`config.mk`:
```
export PLATFORM = ihp-sg13g2
export DESIGN_NAME = bkf_forwarder_mc
export DESIGN_NICKNAME = d
export VERILOG_FILES = /design/src/rtl/bkf_pkg.sv /design/src/rtl/bkf_cmd_fifo.sv /design/src/rtl/bkf_forwarder_mc.sv
export SDC_FILE = /design/constraint.sdc
export NUM_CORES = 1
export LEC_CHECK = 0
export ABC_CLOCK_PERIOD_IN_PS = 5610
export BUFFER_PORTS_ARGS = -buffer_cell sg13g2_buf_2
export CORE_ASPECT_RATIO = 0.9
export CORE_MARGIN = 20
export CORE_UTILIZATION = 53
export DETAILED_ROUTE_END_ITERATION = 8
export PLACE_DENSITY_LB_ADDON = 0.15
export SLEW_MARGIN = 20
export SYNTH_ARGS = -nofsm -noshare
export SYNTH_HDL_FRONTEND = slang
export SYNTH_SLANG_ARGS = --single-unit
```
`constraint.sdc`:
```
create_clock -name clk -period 5.61 [get_ports clk]
set_input_delay 0.561 -clock clk [delete_from_list [all_inputs] [get_ports clk]]
set_output_delay 0.561 -clock clk [all_outputs]
set_load 0.1 [all_outputs]
```
`src/rtl/bkf_pkg.sv`:
```
// Shared definitions for the multi-channel breakpoint forwarder.
// Holds the register map, CTRL/ISR bit positions, the drain FSM
// state encoding, the command FIFO entry layout and a byte-strobe
// merge helper for the read-write registers.
package bkf_pkg;

  localparam logic [11:0] ADDR_CTRL   = 12'h000;
  localparam logic [11:0] ADDR_STAT   = 12'h004;
  localparam logic [11:0] ADDR_CHAN   = 12'h008;
  localparam logic [11:0] ADDR_ISR    = 12'h00C;
  localparam logic [11:0] ADDR_INDEX  = 12'h010;
  localparam logic [11:0] ADDR_VALUE  = 12'h014;
  localparam logic [3:0]  STATUS_BASE = 4'h1;    // 0x100..0x1FF window

  localparam int CTRL_EN    = 0;
  localparam int CTRL_FLUSH = 1;
  localparam int CTRL_IRQEN = 2;
  localparam int ISR_OVF    = 0;
  localparam int ISR_STCHG  = 1;

  typedef enum logic [1:0] {
    ST_IDLE,
    ST_PRESENT,
    ST_WAIT_ACK
  } drain_st_e;

  typedef struct packed {
    logic [3:0]  ch;
    logic [31:0] index;
    logic [31:0] value;
  } bkf_entry_t;

  function automatic logic [31:0] wmerge(input logic [31:0] old_v,
                                         input logic [31:0] new_v,
                                         input logic [3:0]  strb);
    logic [31:0] r;
    r = old_v;
    for (int b = 0; b < 4; b++)
      if (strb[b]) r[8*b +: 8] = new_v[8*b +: 8];
    return r;
  endfunction

endpackage

```
`src/rtl/bkf_cmd_fifo.sv`:
```
// Synchronous command FIFO with flush.
// Ports: clk/rst (async high), flush_i empties on the next edge and
// discards a same-cycle push; push_i/din_i write (accepted when not full,
// or full with a same-cycle pop); pop_i/dout_o read the head (dout_o is
// the current head, valid when !empty_o); level_o/full_o/empty_o status.
module bkf_cmd_fifo #(
  parameter int DEPTH = 8,
  parameter int W     = 68,
  localparam int AW   = $clog2(DEPTH)
) (
  input  logic          clk,
  input  logic          rst,
  input  logic          flush_i,
  input  logic          push_i,
  input  logic [W-1:0]  din_i,
  input  logic          pop_i,
  output logic [W-1:0]  dout_o,
  output logic [AW:0]   level_o,
  output logic          full_o,
  output logic          empty_o
);

  logic [W-1:0] mem_q [DEPTH];
  logic [AW:0]  wr_q, rd_q;
  logic         do_push, do_pop;

  // Extra pointer bit distinguishes full from empty; wraps naturally.
  assign level_o = wr_q - rd_q;
  assign full_o  = (level_o == (AW+1)'(DEPTH));
  assign empty_o = (level_o == '0);
  assign dout_o  = mem_q[rd_q[AW-1:0]];

  // Pop is logically first, so a push into a full FIFO with a pop succeeds.
  assign do_pop  = pop_i & ~empty_o;
  assign do_push = push_i & (~full_o | do_pop) & ~flush_i;

  always_ff @(posedge clk or posedge rst) begin
    if (rst) begin
      wr_q <= '0;
      rd_q <= '0;
    end else if (flush_i) begin
      wr_q <= '0;
      rd_q <= '0;
    end else begin
      if (do_push) wr_q <= wr_q + 1'b1;
      if (do_pop)  rd_q <= rd_q + 1'b1;
    end
  end

  always_ff @(posedge clk) begin
    if (do_push) mem_q[wr_q[AW-1:0]] <= din_i;
  end

endmodule

```
`src/rtl/bkf_forwarder_mc.sv`:
```
// Multi-channel breakpoint forwarder.
// An AXI4-Lite slave stages (channel, index, value) commands into a FIFO;
// a drain FSM presents each entry on bkf_valid[ch]/bkf_index/bkf_value,
// either as a one-cycle pulse (HS_MODE=0) or held until bkf_ack[ch]
// (HS_MODE=1). Per-channel status words are readable at 0x100+4c and a
// rising edge of bit READY_BIT on any channel raises ISR.stat_chg.
// interrupt is the registered irq_en & |ISR.
module bkf_forwarder_mc
  import bkf_pkg::*;
#(
  parameter int NUM_CH     = 4,
  parameter int FIFO_DEPTH = 8,
  parameter int HS_MODE    = 1,
  parameter int READY_BIT  = 0
) (
  input  logic                  clk,
  input  logic                  rst,
  output logic [NUM_CH-1:0]     bkf_valid,
  input  logic [NUM_CH-1:0]     bkf_ack,
  output logic [31:0]           bkf_index,
  output logic [31:0]           bkf_value,
  input  logic [32*NUM_CH-1:0]  bk_status_i,
  output logic                  interrupt,
  input  logic                  s_axi_control_awvalid,
  output logic                  s_axi_control_awready,
  input  logic [11:0]           s_axi_control_awaddr,
  input  logic                  s_axi_control_wvalid,
  output logic                  s_axi_control_wready,
  input  logic [31:0]           s_axi_control_wdata,
  input  logic [3:0]            s_axi_control_wstrb,
  output logic                  s_axi_control_bvalid,
  input  logic                  s_axi_control_bready,
  output logic [1:0]            s_axi_control_bresp,
  input  logic                  s_axi_control_arvalid,
  output logic                  s_axi_control_arready,
  input  logic [11:0]           s_axi_control_araddr,
  output logic                  s_axi_control_rvalid,
  input  logic                  s_axi_control_rready,
  output logic [31:0]           s_axi_control_rdata,
  output logic [1:0]            s_axi_control_rresp
);

  localparam int AW = $clog2(FIFO_DEPTH);

  // ---------------- AXI write path ----------------
  logic awready_q, bvalid_q, wr_hs;
  logic [11:0] wa;
  logic [31:0] wd;
  logic [3:0]  ws;

  assign wa    = s_axi_control_awaddr;
  assign wd    = s_axi_control_wdata;
  assign ws    = s_axi_control_wstrb;
  assign wr_hs = awready_q & s_axi_control_awvalid & s_axi_control_wvalid;

  always_ff @(posedge clk or posedge rst) begin
    if (rst) begin
      awready_q <= 1'b0;
      bvalid_q  <= 1'b0;
    end else begin
      // one-cycle ready pulse; cannot re-arm while a response is pending
      awready_q <= ~awready_q & s_axi_control_awvalid & s_axi_control_wvalid & ~bvalid_q;
      if (wr_hs)                     bvalid_q <= 1'b1;
      else if (s_axi_control_bready) bvalid_q <= 1'b0;
    end
  end

  assign s_axi_control_awready = awready_q;
  assign s_axi_control_wready  = awready_q;
  assign s_axi_control_bvalid  = bvalid_q;
  assign s_axi_control_bresp   = 2'b00;

  // ---------------- registers ----------------
  logic        en_q, irq_en_q, ovf_q, irq_q;
  logic [3:0]  chan_q;
  logic [31:0] index_q;
  logic [1:0]  isr_q, isr_set, isr_clr;
  logic [NUM_CH-1:0][31:0] stat_q, stat_in;
  logic [NUM_CH-1:0]       rise;

  logic wr_ctrl, wr_isr, wr_value, flush, chan_ok, push, full_drop;
  logic fifo_full, fifo_empty, pop;
  logic [AW:0] fifo_level;
  bkf_entry_t  head;

  assign wr_ctrl  = wr_hs & (wa == ADDR_CTRL);
  assign wr_isr   = wr_hs & (wa == ADDR_ISR);
  assign wr_value = wr_hs & (wa == ADDR_VALUE);
  assign flush    = wr_ctrl & ws[0] & wd[CTRL_FLUSH];
  assign chan_ok  = ({1'b0, chan_q} < 5'(NUM_CH));
  assign push     = wr_value & chan_ok;
  assign full_drop = push & fifo_full & ~pop;

  assign stat_in = bk_status_i;
  always_comb begin
    rise = '0;
    for (int c = 0; c < NUM_CH; c++)
      rise[c] = stat_in[c][READY_BIT] & ~stat_q[c][READY_BIT];
  end

  assign isr_set[ISR_OVF]   = (wr_value & ~chan_ok) | full_drop;
  assign isr_set[ISR_STCHG] = |rise;
  assign isr_clr            = (wr_isr & ws[0]) ? wd[1:0] : 2'b00;

  always_ff @(posedge clk or posedge rst) begin
    if (rst) begin
      en_q     <= 1'b0;
      irq_en_q <= 1'b0;
      chan_q   <= '0;
      index_q  <= '0;
      isr_q    <= '0;
      ovf_q    <= 1'b0;
      irq_q    <= 1'b0;
      stat_q   <= '0;
    end else begin
      if (wr_ctrl & ws[0]) begin
        en_q     <= wd[CTRL_EN];
        irq_en_q <= wd[CTRL_IRQEN];
      end
      if (wr_hs & (wa == ADDR_CHAN) & ws[0]) chan_q <= wd[3:0];
      if (wr_hs & (wa == ADDR_INDEX))        index_q <= wmerge(index_q, wd, ws);
      if (full_drop) ovf_q <= 1'b1;
      isr_q  <= (isr_q & ~isr_clr) | isr_set;   // set beats W1C
      irq_q  <= irq_en_q & (|isr_q);
      stat_q <= stat_in;
    end
  end

  assign interrupt = irq_q;

  // ---------------- command FIFO ----------------
  bkf_cmd_fifo #(.DEPTH(FIFO_DEPTH), .W($bits(bkf_entry_t))) u_fifo (
    .clk     (clk),
    .rst     (rst),
    .flush_i (flush),
    .push_i  (push),
    .din_i   ({chan_q, index_q, wd}),
    .pop_i   (pop),
    .dout_o  (head),
    .level_o (fifo_level),
    .full_o  (fifo_full),
    .empty_o (fifo_empty)
  );

  // ---------------- drain FSM ----------------
  drain_st_e         st_q, st_d;
  logic [NUM_CH-1:0] vld_q, vld_d;
  logic [31:0]       bidx_q, bidx_d, bval_q, bval_d;
  logic              ack_hit;

  // vld_q is one-hot on the presented channel, so this selects its ack only.
  assign ack_hit = |(bkf_ack & vld_q);

  always_comb begin
    st_d   = st_q;
    vld_d  = vld_q;
    bidx_d = bidx_q;
    bval_d = bval_q;
    pop    = 1'b0;
    case (st_q)
      ST_IDLE: begin
        if (en_q & ~fifo_empty) begin
          pop    = 1'b1;
          vld_d  = NUM_CH'(1) << head.ch;
          bidx_d = head.index;
          bval_d = head.value;
          st_d   = ST_PRESENT;
        end
      end
      ST_PRESENT, ST_WAIT_ACK: begin
        if (HS_MODE == 0 || ack_hit) begin
          vld_d = '0;
          st_d  = ST_IDLE;
        end else begin
          st_d  = ST_WAIT_ACK;
        end
      end
      default: st_d = ST_IDLE;
    endcase
  end

  always_ff @(posedge clk or posedge rst) begin
    if (rst) begin
      st_q   <= ST_IDLE;
      vld_q  <= '0;
      bidx_q <= '0;
      bval_q <= '0;
    end else begin
      st_q   <= st_d;
      vld_q  <= vld_d;
      bidx_q <= bidx_d;
      bval_q <= bval_d;
    end
  end

  assign bkf_valid = vld_q;
  assign bkf_index = bidx_q;
  assign bkf_value = bval_q;

  // ---------------- AXI read path ----------------
  logic        arready_q, rvalid_q, rvalid_d, ar_hs;
  logic [31:0] rdata_q, rd_mux;
  logic [11:0] ra;

  assign ra       = s_axi_control_araddr;
  assign ar_hs    = s_axi_control_arvalid & arready_q;
  assign rvalid_d = ar_hs | (rvalid_q & ~s_axi_control_rready);

  always_comb begin
    rd_mux = '0;
    case (ra)
      ADDR_CTRL:  rd_mux = {29'b0, irq_en_q, 1'b0, en_q};
      ADDR_STAT:  rd_mux = {21'b0, ovf_q, fifo_empty, fifo_full, 8'(fifo_level)};
      ADDR_CHAN:  rd_mux = {28'b0, chan_q};
      ADDR_ISR:   rd_mux = {30'b0, isr_q};
      ADDR_INDEX: rd_mux = index_q;
      default: begin
        if (ra[11:8] == STATUS_BASE && ra[1:0] == 2'b00)
          for (int c = 0; c < NUM_CH; c++)
            if (ra[7:2] == 6'(c)) rd_mux = stat_q[c];
      end
    endcase
  end

  always_ff @(posedge clk or posedge rst) begin
    if (rst) begin
      arready_q <= 1'b0;
      rvalid_q  <= 1'b0;
      rdata_q   <= '0;
    end else begin
      rvalid_q  <= rvalid_d;
      arready_q <= ~rvalid_d;     // tracks !rvalid, but held low in reset
      if (ar_hs) rdata_q <= rd_mux;
    end
  end

  assign s_axi_control_arready = arready_q;
  assign s_axi_control_rvalid  = rvalid_q;
  assign s_axi_control_rdata   = rdata_q;
  assign s_axi_control_rresp   = 2'b00;

endmodule
```
==> flow_metrics.tcl, run 1 <==
set metrics [dict create \
    pins_over_their_fanout_limit 1 \
    vias_per_cell 6.097 \
    max_rail_drop_vdd_v 0.003949 \
    hold_viol 0 \
    layout-drive-gt1-share_pct 12.65 \
    timing_worst_setup_path_type "flip-flop to flip-flop" \
    maxClockFrequency_ghz 0.3135 \
    hold_buffers 0 \
    cp-end-kind "flip-flop" \
    clk-insertion-delay-late_ps 350 \
    drt_pre_antenna_iters 4 \
    global_route.overflow_total 0 \
    crit_start "u_fifo.rd_q[1]$_DFFE_PP0P_" \
    synthesis.yosys.warnings 1 \
    fill_cell_count 5435 \
    die_height_um 371.7 \
    die_outline_area_um2 151800 \
    crit_end "bkf_index[10]$_DFFE_PP0P_" \
    rsz0062_at_grt "no" \
    ant_nets 0 \
    worst-r2r-cell-count 11 \
    antenna_violations_before_repair 0 \
    worst_ep_required_time_ps 5830 \
    critical_path.startpoint_type "flip-flop" \
    cts-htree-levels 4 \
    finalPower_mw 13.35 \
    grt_pass1_vias 23700 \
    area_fraction_in_and_or_nand_and_nor_cells_after_synthesis_pct 4.235 \
    port_buffers 304 \
    synthXorXnorAreaFrac_pct 0.2913 \
    cts_repair_resize_count 0 \
    clock-root-buffer "buf_16" \
    average_instance_area_after_synthesis_um2 26.30 \
    post_synth_inst_count 2463 \
    starting_density_of_the_core_pct 53.51 \
    p_leak_nw 3308 \
    postRouteWirelength_mm 125.8 \
    fin_crit_sh_pct 56.86 \
    synth.ff_latch_count 828 \
    timing.clock.skew_ps 13.77 \
    yosys_most_used_dff "dfrbpq_1" \
    cts_tree "done" \
    final-setup-viol-count 0 \
    postCtsSetupRepairBufs 0 \
    compound_cell_area_share_of_the_yosys_netlist_pct 4.749 \
    maxSlewViolCount 0 \
    tritoncts.num_buffers 121 \
    slew_at_the_pin_with_the_worst_max_slew_slack_ps 1030 \
    violation_count_after_the_first_detailed_route_iteration 924 \
    grt_pass1_wl_mm 186.3 \
    pin_count_of_the_biggest_net_entering_global_routing 17 \
    violations "max-fanout violations" \
    coreArea_um2 121100 \
    worst_hold_path.num_cells 1 \
    netlist_area_um2 64780 \
    drc_errors 0 \
    synth.mux.area_fraction_pct 23.87 \
    io-pin-count 309 \
    num_vias 21410 \
    cellPowerDensity_nw_per_um2 173.2 \
    fin_tns_setup_ps 0 \
    critical_path_arrival_ps 3410 \
    gpl.final_weighted_congestion 0.5362 \
    tap_cells 0 \
    global_route.usage.total_pct 10.59 \
    timing.slew.headroom_pct 58.92 \
    clockBufferDepth 3 \
    antennaDiodeCount 0 \
    worst_r2r_endpoint "bkf_index[10]$_DFFE_PP0P_" \
    clkTransAtPathRegs_ps 30 \
    run_status "complete, but fails checks" \
    r2r_setup_slack_ps 2420 \
    cts_sinks 828 \
    nNetsFinal 3703 \
    post_synth_num_cell_types 36 \
    worst_hold_path_type "flip-flop to flip-flop" \
    cp_max_fo 8 \
    seq_area_frac_synth_pct 62.62 \
    routed_wire_length_per_instance_um 35.83 \
    reg2reg_from "u_fifo.rd_q[1]$_DFFE_PP0P_" \
    finalCriticalPeriod_ps 3190 \
    place_hpwl_mm 97.63 \
    row_count 87 \
    synth_comb_area_leader "multiplexers" \
    die_w_um 408.5 \
    max_cap_violations 0 \
    area_growth_from_synthesis_to_final_layout_pct 19.01 \
]
[metal layers]
metal	routed length, um	vias up	track usage, %
Metal5	0	-	0
Metal4	1747	0	0
Metal3	56390	245	17.49
Metal2	67660	10000	25.64
Metal1	-	11160	-
[worst max-delay path, cell delays in order, from the launching register on]
cell	delay [ps]
dfrbpq_1	230
buf_1	180
nand2b_1	160
a221oi_1	240
mux2_1	270
nor2_1	790
buf_1	400
buf_1	250
buf_1	220
buf_1	180
nand2_1	90
o21ai_1	40
[kinds of logic after synthesis]
family          count (synthesis)
simple gates                  318
flops                         828
mux                           705
compound gates                321
buf+inv                       276
xor+xnor                       13
other cells                     2
[sequential cells by signal (all words and copies together) (netlist names), 2 cells and up]
name / flops
bkf_index: 32
bkf_valid: 4
bkf_value: 32
chan_q: 4
index_q: 32
isr_q: 2
s_axi_control_rdata: 32
st_q: 2
stat_q: 128
u_fifo.mem_q: 544
u_fifo.rd_q: 4
u_fifo.wr_q: 4
[placed cells by master, fill, tap and decap left out, drive strengths merged]
cell type and n:
nand4 5, o21ai 138, tielo 4, mux4 134, and4 2, or4 1
a21o 2, and2 82, a22oi 73, nor3 17, inv 24, or2 2
tiehi 544, xor2 4, nand2b 11, mux2 571, or3 2, and3 5
a221oi 5, nand3 4, dfrbpq 828, nor2b 45, a21oi 103, nand3b 2
nor4 2, buf 754, xnor2 9, nor2 24, nand2 114
[power by group]
part / switching (mW) / internal [mW]
combinational: 0.195 / 0.0803
sequential: 0.0125 / 8.02
clock: 1.71 / 3.33
total: 1.92 / 11.4
[how the worst min path moves through the flow]
stage	endpoint	startpoint	slack (ps)
finish	u_fifo.mem_q[1][66]$_DFFE_PP_	u_fifo.mem_q[1][66]$_DFFE_PP_	270
global route	stat_q[39]$_DFF_PP0_	bk_status_i[39]	200
CTS	stat_q[39]$_DFF_PP0_	bk_status_i[39]	220
detailed placement	u_fifo.mem_q[1][66]$_DFFE_PP_	u_fifo.mem_q[1][66]$_DFFE_PP_	270
global placement	s_axi_control_awready$_DFF_PP0_	s_axi_control_bvalid$_DFFE_PP0P_	260
floorplan	u_fifo.mem_q[1][67]$_DFFE_PP_	u_fifo.mem_q[1][67]$_DFFE_PP_	250
[through the flow]
stage                     instances  instance area (um2)  utilization, %  worst slack [ps]  hold WS, ps
after global routing           3511                77100           63.68              2234        203.1
after global placement         3381                71230           58.84              2323        259.7
final                          3511                77100           63.68              2420        270.2
after detailed placement       3381                71230           58.84              2234        266.4
after CTS                      3511                77100           63.68              2496        223.7
after floorplan                3009                68750               -             48.74        254.5
[cell type report]
cell class | instances | area (um2) | area share, %
Clock buffer | 129 | 5851 | 7.590
Clock inverter | 1 | 10.89 | 0.01412
Inverter | 23 | 125.2 | 0.1624
Multi-Input combinational cell | 1357 | 21480 | 27.86
Sequential cell | 828 | 40560 | 52.61
Tie cell | 548 | 3977 | 5.159
Timing Repair Buffer | 625 | 5091 | 6.604
[synth_stat cells (all sizes together) (4+ instances only)]
library cell,instances,area (um2)
dfrbpq,828,40560
mux2,571,10360
buf,253,2604
o21ai,138,1252
mux4,134,5106
nand2,114,827.4
a21oi,103,934.4
and2,82,743.9
a22oi,73,791.9
nor2b,45,411.9
nor2,24,174.2
inv,23,125.2
nor3,17,176.0
nand2b,11,99.79
xnor2,9,130.6
a221oi,5,72.58
and3,5,63.50
nand4,5,54.43
nand3,4,36.29
xor2,4,58.06
No activity file was read; power rests on OpenSTA's default activity.
==> inputs of run 2 (changes only) <==
--- a/config.mk
+++ b/config.mk
@@ -5,7 +5,7 @@
 export SDC_FILE = /design/constraint.sdc
 export NUM_CORES = 1
 export LEC_CHECK = 0
-export ABC_CLOCK_PERIOD_IN_PS = 5610
+export ABC_CLOCK_PERIOD_IN_PS = 2850
 export BUFFER_PORTS_ARGS = -buffer_cell sg13g2_buf_2
 export CORE_ASPECT_RATIO = 0.9
 export CORE_MARGIN = 20
==> constraint.sdc (replaced) <==
create_clock -name clk -period 2.85 [get_ports clk]
set_input_delay 0.285 -clock clk [delete_from_list [all_inputs] [get_ports clk]]
set_output_delay 0.285 -clock clk [all_outputs]
set_load 0.1 [all_outputs]
==> run 2 against run 1 <==
Net effect:
- clock power is 98% higher
- core utilization grew 1.9 points
- flip-flop and latch count unchanged
- hold slack lost 160 ps
- die area unchanged
- combinational power grew 140%
- design area up 3.0%
- total power up 98%
- sequential power rose by 97%
- highest routed layer unchanged
- the run still ends with max-fanout violations unresolved
- clock skew down 2.0 ps
==> flow_metrics.tcl, run 2 (same netlist as run 1, synthesis figures left out) <==
set metrics [dict create \
    run_status "complete, but fails checks" \
    violations "max-fanout violations" \
    cp_top_family "buffers and inverters" \
    global_route.usage.total_pct 10.87 \
    cp-end-kind "flip-flop" \
    critical_path_arrival_ps 2650 \
    final-setup-viol-count 0 \
    grt_pass1_vias 24380 \
    max_rail_drop_vdd_v 0.007202 \
    maxClockFrequency_ghz 0.4127 \
    nNetsFinal 3856 \
    coreArea_um2 121100 \
    area_growth_from_synthesis_to_final_layout_pct 22.62 \
    tritoncts.num_buffers 121 \
    final_common_cell "dfrbpq_1" \
    vias_per_cell 6.166 \
    die_w_um 408.5 \
    largest_reg_flops 544 \
    rsz0062_at_grt "no" \
    timing.slew.headroom_pct 71.56 \
    slew_at_the_pin_with_the_worst_max_slew_slack_ps 713.0 \
    p_leak_nw 3230 \
    critical_path.slowest_cell "buf_1" \
    drt_pre_antenna_iters 4 \
    tap_cells 0 \
    cellPowerDensity_nw_per_um2 333.0 \
    worst_ep_required_time_ps 3070 \
    antenna_violations_before_repair 0 \
    cts_repair_resize_count 0 \
    timing.clock.skew_ps 11.78 \
    routed_wire_length_per_instance_um 35.13 \
    postRouteWirelength_mm 128.7 \
    die_outline_area_um2 151800 \
    timing_worst_setup_path_type "flip-flop to flip-flop" \
    clk-insertion-delay-late_ps 360 \
    pins_over_their_fanout_limit 1 \
    layout-drive-gt1-share_pct 12.99 \
    cp_peak_stage_delay_ps 440 \
    maxSlewViolCount 0 \
    finalCriticalPeriod_ps 2423 \
    cp_max_fo 8 \
    pin_count_of_the_biggest_net_entering_global_routing 17 \
    clkTransAtPathRegs_ps 20 \
    path_common_cell "buf_1" \
    starting_density_of_the_core_pct 53.51 \
    antennaDiodeCount 0 \
    crit_chain "buf_1 -> buf_1 -> buf_1 -> buf_1 -> mux4_1 -> and2_1 -> a21oi_1 -> o21ai_1" \
    num_vias 22590 \
    worst_hold_path_type "primary input to flip-flop" \
    violation_count_after_the_first_detailed_route_iteration 898 \
    drc_errors 0 \
    grt_pass1_wl_mm 191.4 \
    port_buffers 304 \
    fin_crit_sh_pct 85.02 \
    ant_nets 0 \
    place_hpwl_mm 96.88 \
    clockBufferDepth 3 \
    final_cells 3664 \
    global_route.overflow_total 0 \
    critical_path.startpoint_type "flip-flop" \
    crit_buf_inv 4 \
    row_count 87 \
    cts_tree "done" \
    cts_sinks 828 \
    io-pin-count 309 \
    clock-root-buffer "buf_16" \
    die_height_um 371.7 \
    fin_tns_setup_ps 0 \
    max_cap_violations 0 \
    placed_cells_incl_taps 3406 \
    cts-htree-levels 4 \
    top_library_cells_by_usage_in_the_layout_fill_and_taps_aside "dfrbpq_1, mux2_1, tiehi" \
    hold_viol 0 \
    gpl.final_weighted_congestion 0.5399 \
]
run 2: path summary, 6_finish.rpt:
kind | to | from | slack, ps | depth (start not counted)
max | bkf_value[17]$_DFFE_PP0P_ | u_fifo.rd_q[0]$_DFFE_PP0P_ | 430 | 8
min in group asynchronous | stat_q[75]$_DFF_PP0_ | rst | 270 | 3
max in group asynchronous | stat_q[115]$_DFF_PP0_ | rst | 1680 | 6
max reg2reg | bkf_value[17]$_DFFE_PP0P_ | u_fifo.rd_q[0]$_DFFE_PP0P_ | 430 | 8
min reg2reg | u_fifo.mem_q[7][66]$_DFFE_PP_ | u_fifo.mem_q[7][66]$_DFFE_PP_ | 270 | 1
min | s_axi_control_awready$_DFF_PP0_ | s_axi_control_awvalid | 110 | 3
run 2: stage by stage:
| step | total power [mW] | hold slack, ps | cell area [um2] | utilization (%) | worst slack, ps |
|---|---|---|---|---|---|
| floorplan | 16.27 | 254.5 | 68750 | - | 915.2 |
| global placement | 16.45 | 257.8 | 71490 | 59.04 | 489.5 |
| detailed placement | 16.46 | 265.0 | 71490 | 59.04 | 418.7 |
| CTS | 26.45 | 32.62 | 79440 | 65.61 | 433.7 |
| global route | 26.94 | 25.69 | 79440 | 65.61 | 288.3 |
| finish | 26.45 | 112.2 | 79440 | 65.61 | 426.9 |
run 2: worst reg2reg max path: stages (launching register included):
cell and delay (ps):
dfrbpq_1 200, buf_1 310, buf_1 440, buf_1 280, buf_1 410, mux4_1 350, and2_1 90, a21oi_1 130
o21ai_1 100
run 2: per-layer routing:
layer | routed length (um) | track usage [%] | up-vias | share of wire [%]
Metal2 | 70370 | 27.09 | 10700 | 55
Metal1 | - | - | 11460 | -
Metal3 | 55610 | 17.19 | 423 | 43
Metal4 | 2747 | 0.1382 | 0 | 2.1
Metal5 | 0 | 0 | - | 0
run 2: report_power, final:
group	total [mW]	internal, mW	switching [mW]
Sequential	15.8	15.8	0.0262
Combinational	0.668	0.255	0.413
Clock	9.98	6.56	3.41
run 2: final cells by class:
| type | count | area (um2) |
|---|---|---|
| Clock buffer | 129 | 5851 |
| Clock inverter | 1 | 10.89 |
| Sequential cell | 828 | 40560 |
| Fill cell | 5189 | 41630 |
| Multi-Input combinational cell | 1357 | 21480 |
| Inverter | 23 | 130.6 |
| Timing Repair Buffer | 778 | 7430 |
| Tie cell | 548 | 3977 |
run 2: what timing repair did:
| action | in CTS | in global routing |
|---|---|---|
| setup buffers | 0 | 0 |
| setup endpoints to repair | 0 | 0 |
| endpoints found under the hold margin | 128 | 0 |
| hold buffers | 128 | 0 |
==> inputs of run 3 (changes only) <==
--- a/config.mk
+++ b/config.mk
@@ -8,7 +8,6 @@
 export ABC_CLOCK_PERIOD_IN_PS = 2850
 export BUFFER_PORTS_ARGS = -buffer_cell sg13g2_buf_2
 export CORE_ASPECT_RATIO = 0.9
-export CORE_MARGIN = 20
 export CORE_UTILIZATION = 53
 export DETAILED_ROUTE_END_ITERATION = 8
 export PLACE_DENSITY_LB_ADDON = 0.15
==> run 3 against run 2 <==
Net effect:
- largest cell class unchanged
- clock power barely moved
- count of clock-buffer cells in the layout stayed put
- routed wire length rose by 2.9%
- worst setup slack worse by 21 ps
- hold slack worse by 25 ps
- the flow still finishes with violations (max-fanout violations)
- design area increased by 0.20%
- highest routed layer is now Metal5
- core utilization is 0.13 points higher
- sequential share of layout area shrank 0.10 points
- global-route usage grew 0.54 points
==> flow_metrics.tcl, run 3 (same netlist as run 1, synthesis figures left out) <==
set metrics [dict create \
    drt_pre_antenna_iters 7 \
    detailedPlace.worstSlack_ps 287.5 \
    worst_r2r_endpoint "u_fifo.mem_q[2][22]$_DFFE_PP_" \
    timing.slew.headroom_pct 71.32 \
    antenna_violations_before_repair 1 \
    cp-end-kind "flip-flop" \
    rsz0062_at_grt "no" \
    hold_start "s_axi_control_awvalid" \
    die_w_um 403.5 \
    worst_hold_path.num_cells 3 \
    area_growth_from_synthesis_to_final_layout_pct 22.87 \
    finalWorstSetupSlack_ps 406.0 \
    r2r_setup_slack_ps 410 \
    run_status "complete, but fails checks" \
    die_height_um 366.7 \
    io-pin-count 309 \
    max_rail_drop_vdd_v 0.006220 \
    hold-path-endpoint "s_axi_control_awready$_DFF_PP0_" \
    coreArea_um2 121100 \
    critical_path.startpoint_type "flip-flop" \
    clockBufferDepth 3 \
    violation_count_after_the_first_detailed_route_iteration 1083 \
    ant_nets 0 \
    max_cap_violations 0 \
    fin_util_pct 65.75 \
    nNetsFinal 3867 \
    pins_over_their_fanout_limit 1 \
    global_route.usage.total_pct 11.40 \
    final_common_cell "dfrbpq_1" \
    vias_per_cell 6.101 \
    timing.clock.skew_ps 9.581 \
    hold_viol 0 \
    starting_density_of_the_core_pct 53.51 \
    cellPowerDensity_nw_per_um2 332.6 \
    timing_worst_setup_path_type "flip-flop to flip-flop" \
    metal4RoutedLength_mm 3.026 \
    critical_path_arrival_ps 2680 \
    top_library_cells_by_usage_in_the_layout_fill_and_taps_aside "dfrbpq_1, mux2_1, tiehi" \
    tap_cells 0 \
    metal3RoutedLength_mm 58.86 \
    postCtsSetupRepairBufs 0 \
    antennaDiodeCount 0 \
    global_route.overflow_total 0 \
    row_count 87 \
    cts_tree "done" \
    grt_pass1_vias 24290 \
    reg2reg_from "s_axi_control_awready$_DFF_PP0_" \
    grt_pass1_wl_mm 193.8 \
    fill_cell_count 5240 \
    worst-r2r-cell-count 8 \
    clk-insertion-delay-late_ps 360 \
    cp_max_fo 8 \
    clock-root-buffer "buf_16" \
    port_buffers 304 \
    pin_count_of_the_biggest_net_entering_global_routing 17 \
    final-setup-viol-count 0 \
    maxSlewViolCount 0 \
    drc_errors 0 \
    layout-drive-gt1-share_pct 13.14 \
    p_leak_nw 3206 \
    postRouteWirelength_mm 132.4 \
    placed_area_um2 71650 \
    violations "max-fanout violations" \
    tritoncts.num_buffers 121 \
    place_hpwl_mm 98.69 \
    clkTransAtPathRegs_ps 20 \
    num_vias 22420 \
    maxClockFrequency_ghz 0.4092 \
    die_outline_area_um2 148000 \
    gpl.final_weighted_congestion 0.5447 \
    fin_tns_setup_ps 0 \
    final_cell_area_um2 79600 \
    fin_crit_sh_pct 85.76 \
    worst_hold_path_type "primary input to flip-flop" \
    worst_ep_required_time_ps 3080 \
    largest_reg_flops 544 \
    finalCriticalPeriod_ps 2444 \
    cts-htree-levels 4 \
    slew_at_the_pin_with_the_worst_max_slew_slack_ps 719.1 \
    cts_sinks 828 \
    routed_wire_length_per_instance_um 36.04 \
    wirelength_metal2_mm 70.54 \
]
run 3: layer usage:
layer | global-route usage (%) | vias up | part of all wire (%)
Metal1 | - | 11490 | -
Metal2 | 27.90 | 10580 | 53
Metal3 | 18.42 | 353 | 44
Metal4 | 0.2643 | 3 | 2.3
Metal5 | 0 | - | 0.0053
run 3: layout make-up:
class	count	area, um2	share of cell area [%]
clock buffer	129	5851	7.351
clock inverter	1	10.89	0.01368
inverter	23	130.6	0.1641
multi-input combinational	1357	21480	26.98
sequential	828	40560	50.96
tie	548	3977	4.996
timing repair buffer	789	7591	9.537
run 3: worst max path at each step:
stage                                         start                            end  slack [ps]  cells after the start
detailed placement          s_axi_control_awaddr[5]  u_fifo.mem_q[2][22]$_DFFE_PP_         290                      9
CTS                 s_axi_control_awready$_DFF_PP0_  u_fifo.mem_q[2][22]$_DFFE_PP_         440                      8
global route        s_axi_control_awready$_DFF_PP0_  u_fifo.mem_q[2][22]$_DFFE_PP_         290                      8
global placement            s_axi_control_awaddr[5]  u_fifo.mem_q[2][20]$_DFFE_PP_         300                      9
floorplan           s_axi_control_awready$_DFF_PP0_  u_fifo.mem_q[5][48]$_DFFE_PP_         920                     10
finish              s_axi_control_awready$_DFF_PP0_  u_fifo.mem_q[2][22]$_DFFE_PP_         410                      8
run 3: per-stage QoR:
stage	std cells	power (mW)	hold WS, ps
6_report	3675	26.47	86.82
5_1_grt	3675	26.96	15.69
4_1_cts	3675	26.45	23.87
3_5_place_dp	3417	16.46	266.1
3_3_place_gp	3417	16.45	260.5
2_1_floorplan	3009	16.27	254.5
run 3: report_power, final:
group          switching [mW]  internal, mW  total, mW
logic                   0.414         0.254      0.669
clock network            3.42          6.56       9.99
registers              0.0267          15.8       15.8
total                    3.87          22.6       26.5
run 3: repair_timing:
action                                  in CTS  in global routing
endpoints found under the hold margin      128                  0
resized for setup                            0                  0
endpoints found under the setup margin       0                  0
hold buffers                               128                  0
run 3: worst max-delay path, stage by stage, from the launching register on:
cell and delay, ps:
dfrbpq_1 210, and3_2 170, nand4_1 250, nor4_2 330
nand3b_1 330, nor3_2 330, buf_2 250, buf_1 240
mux2_1 210
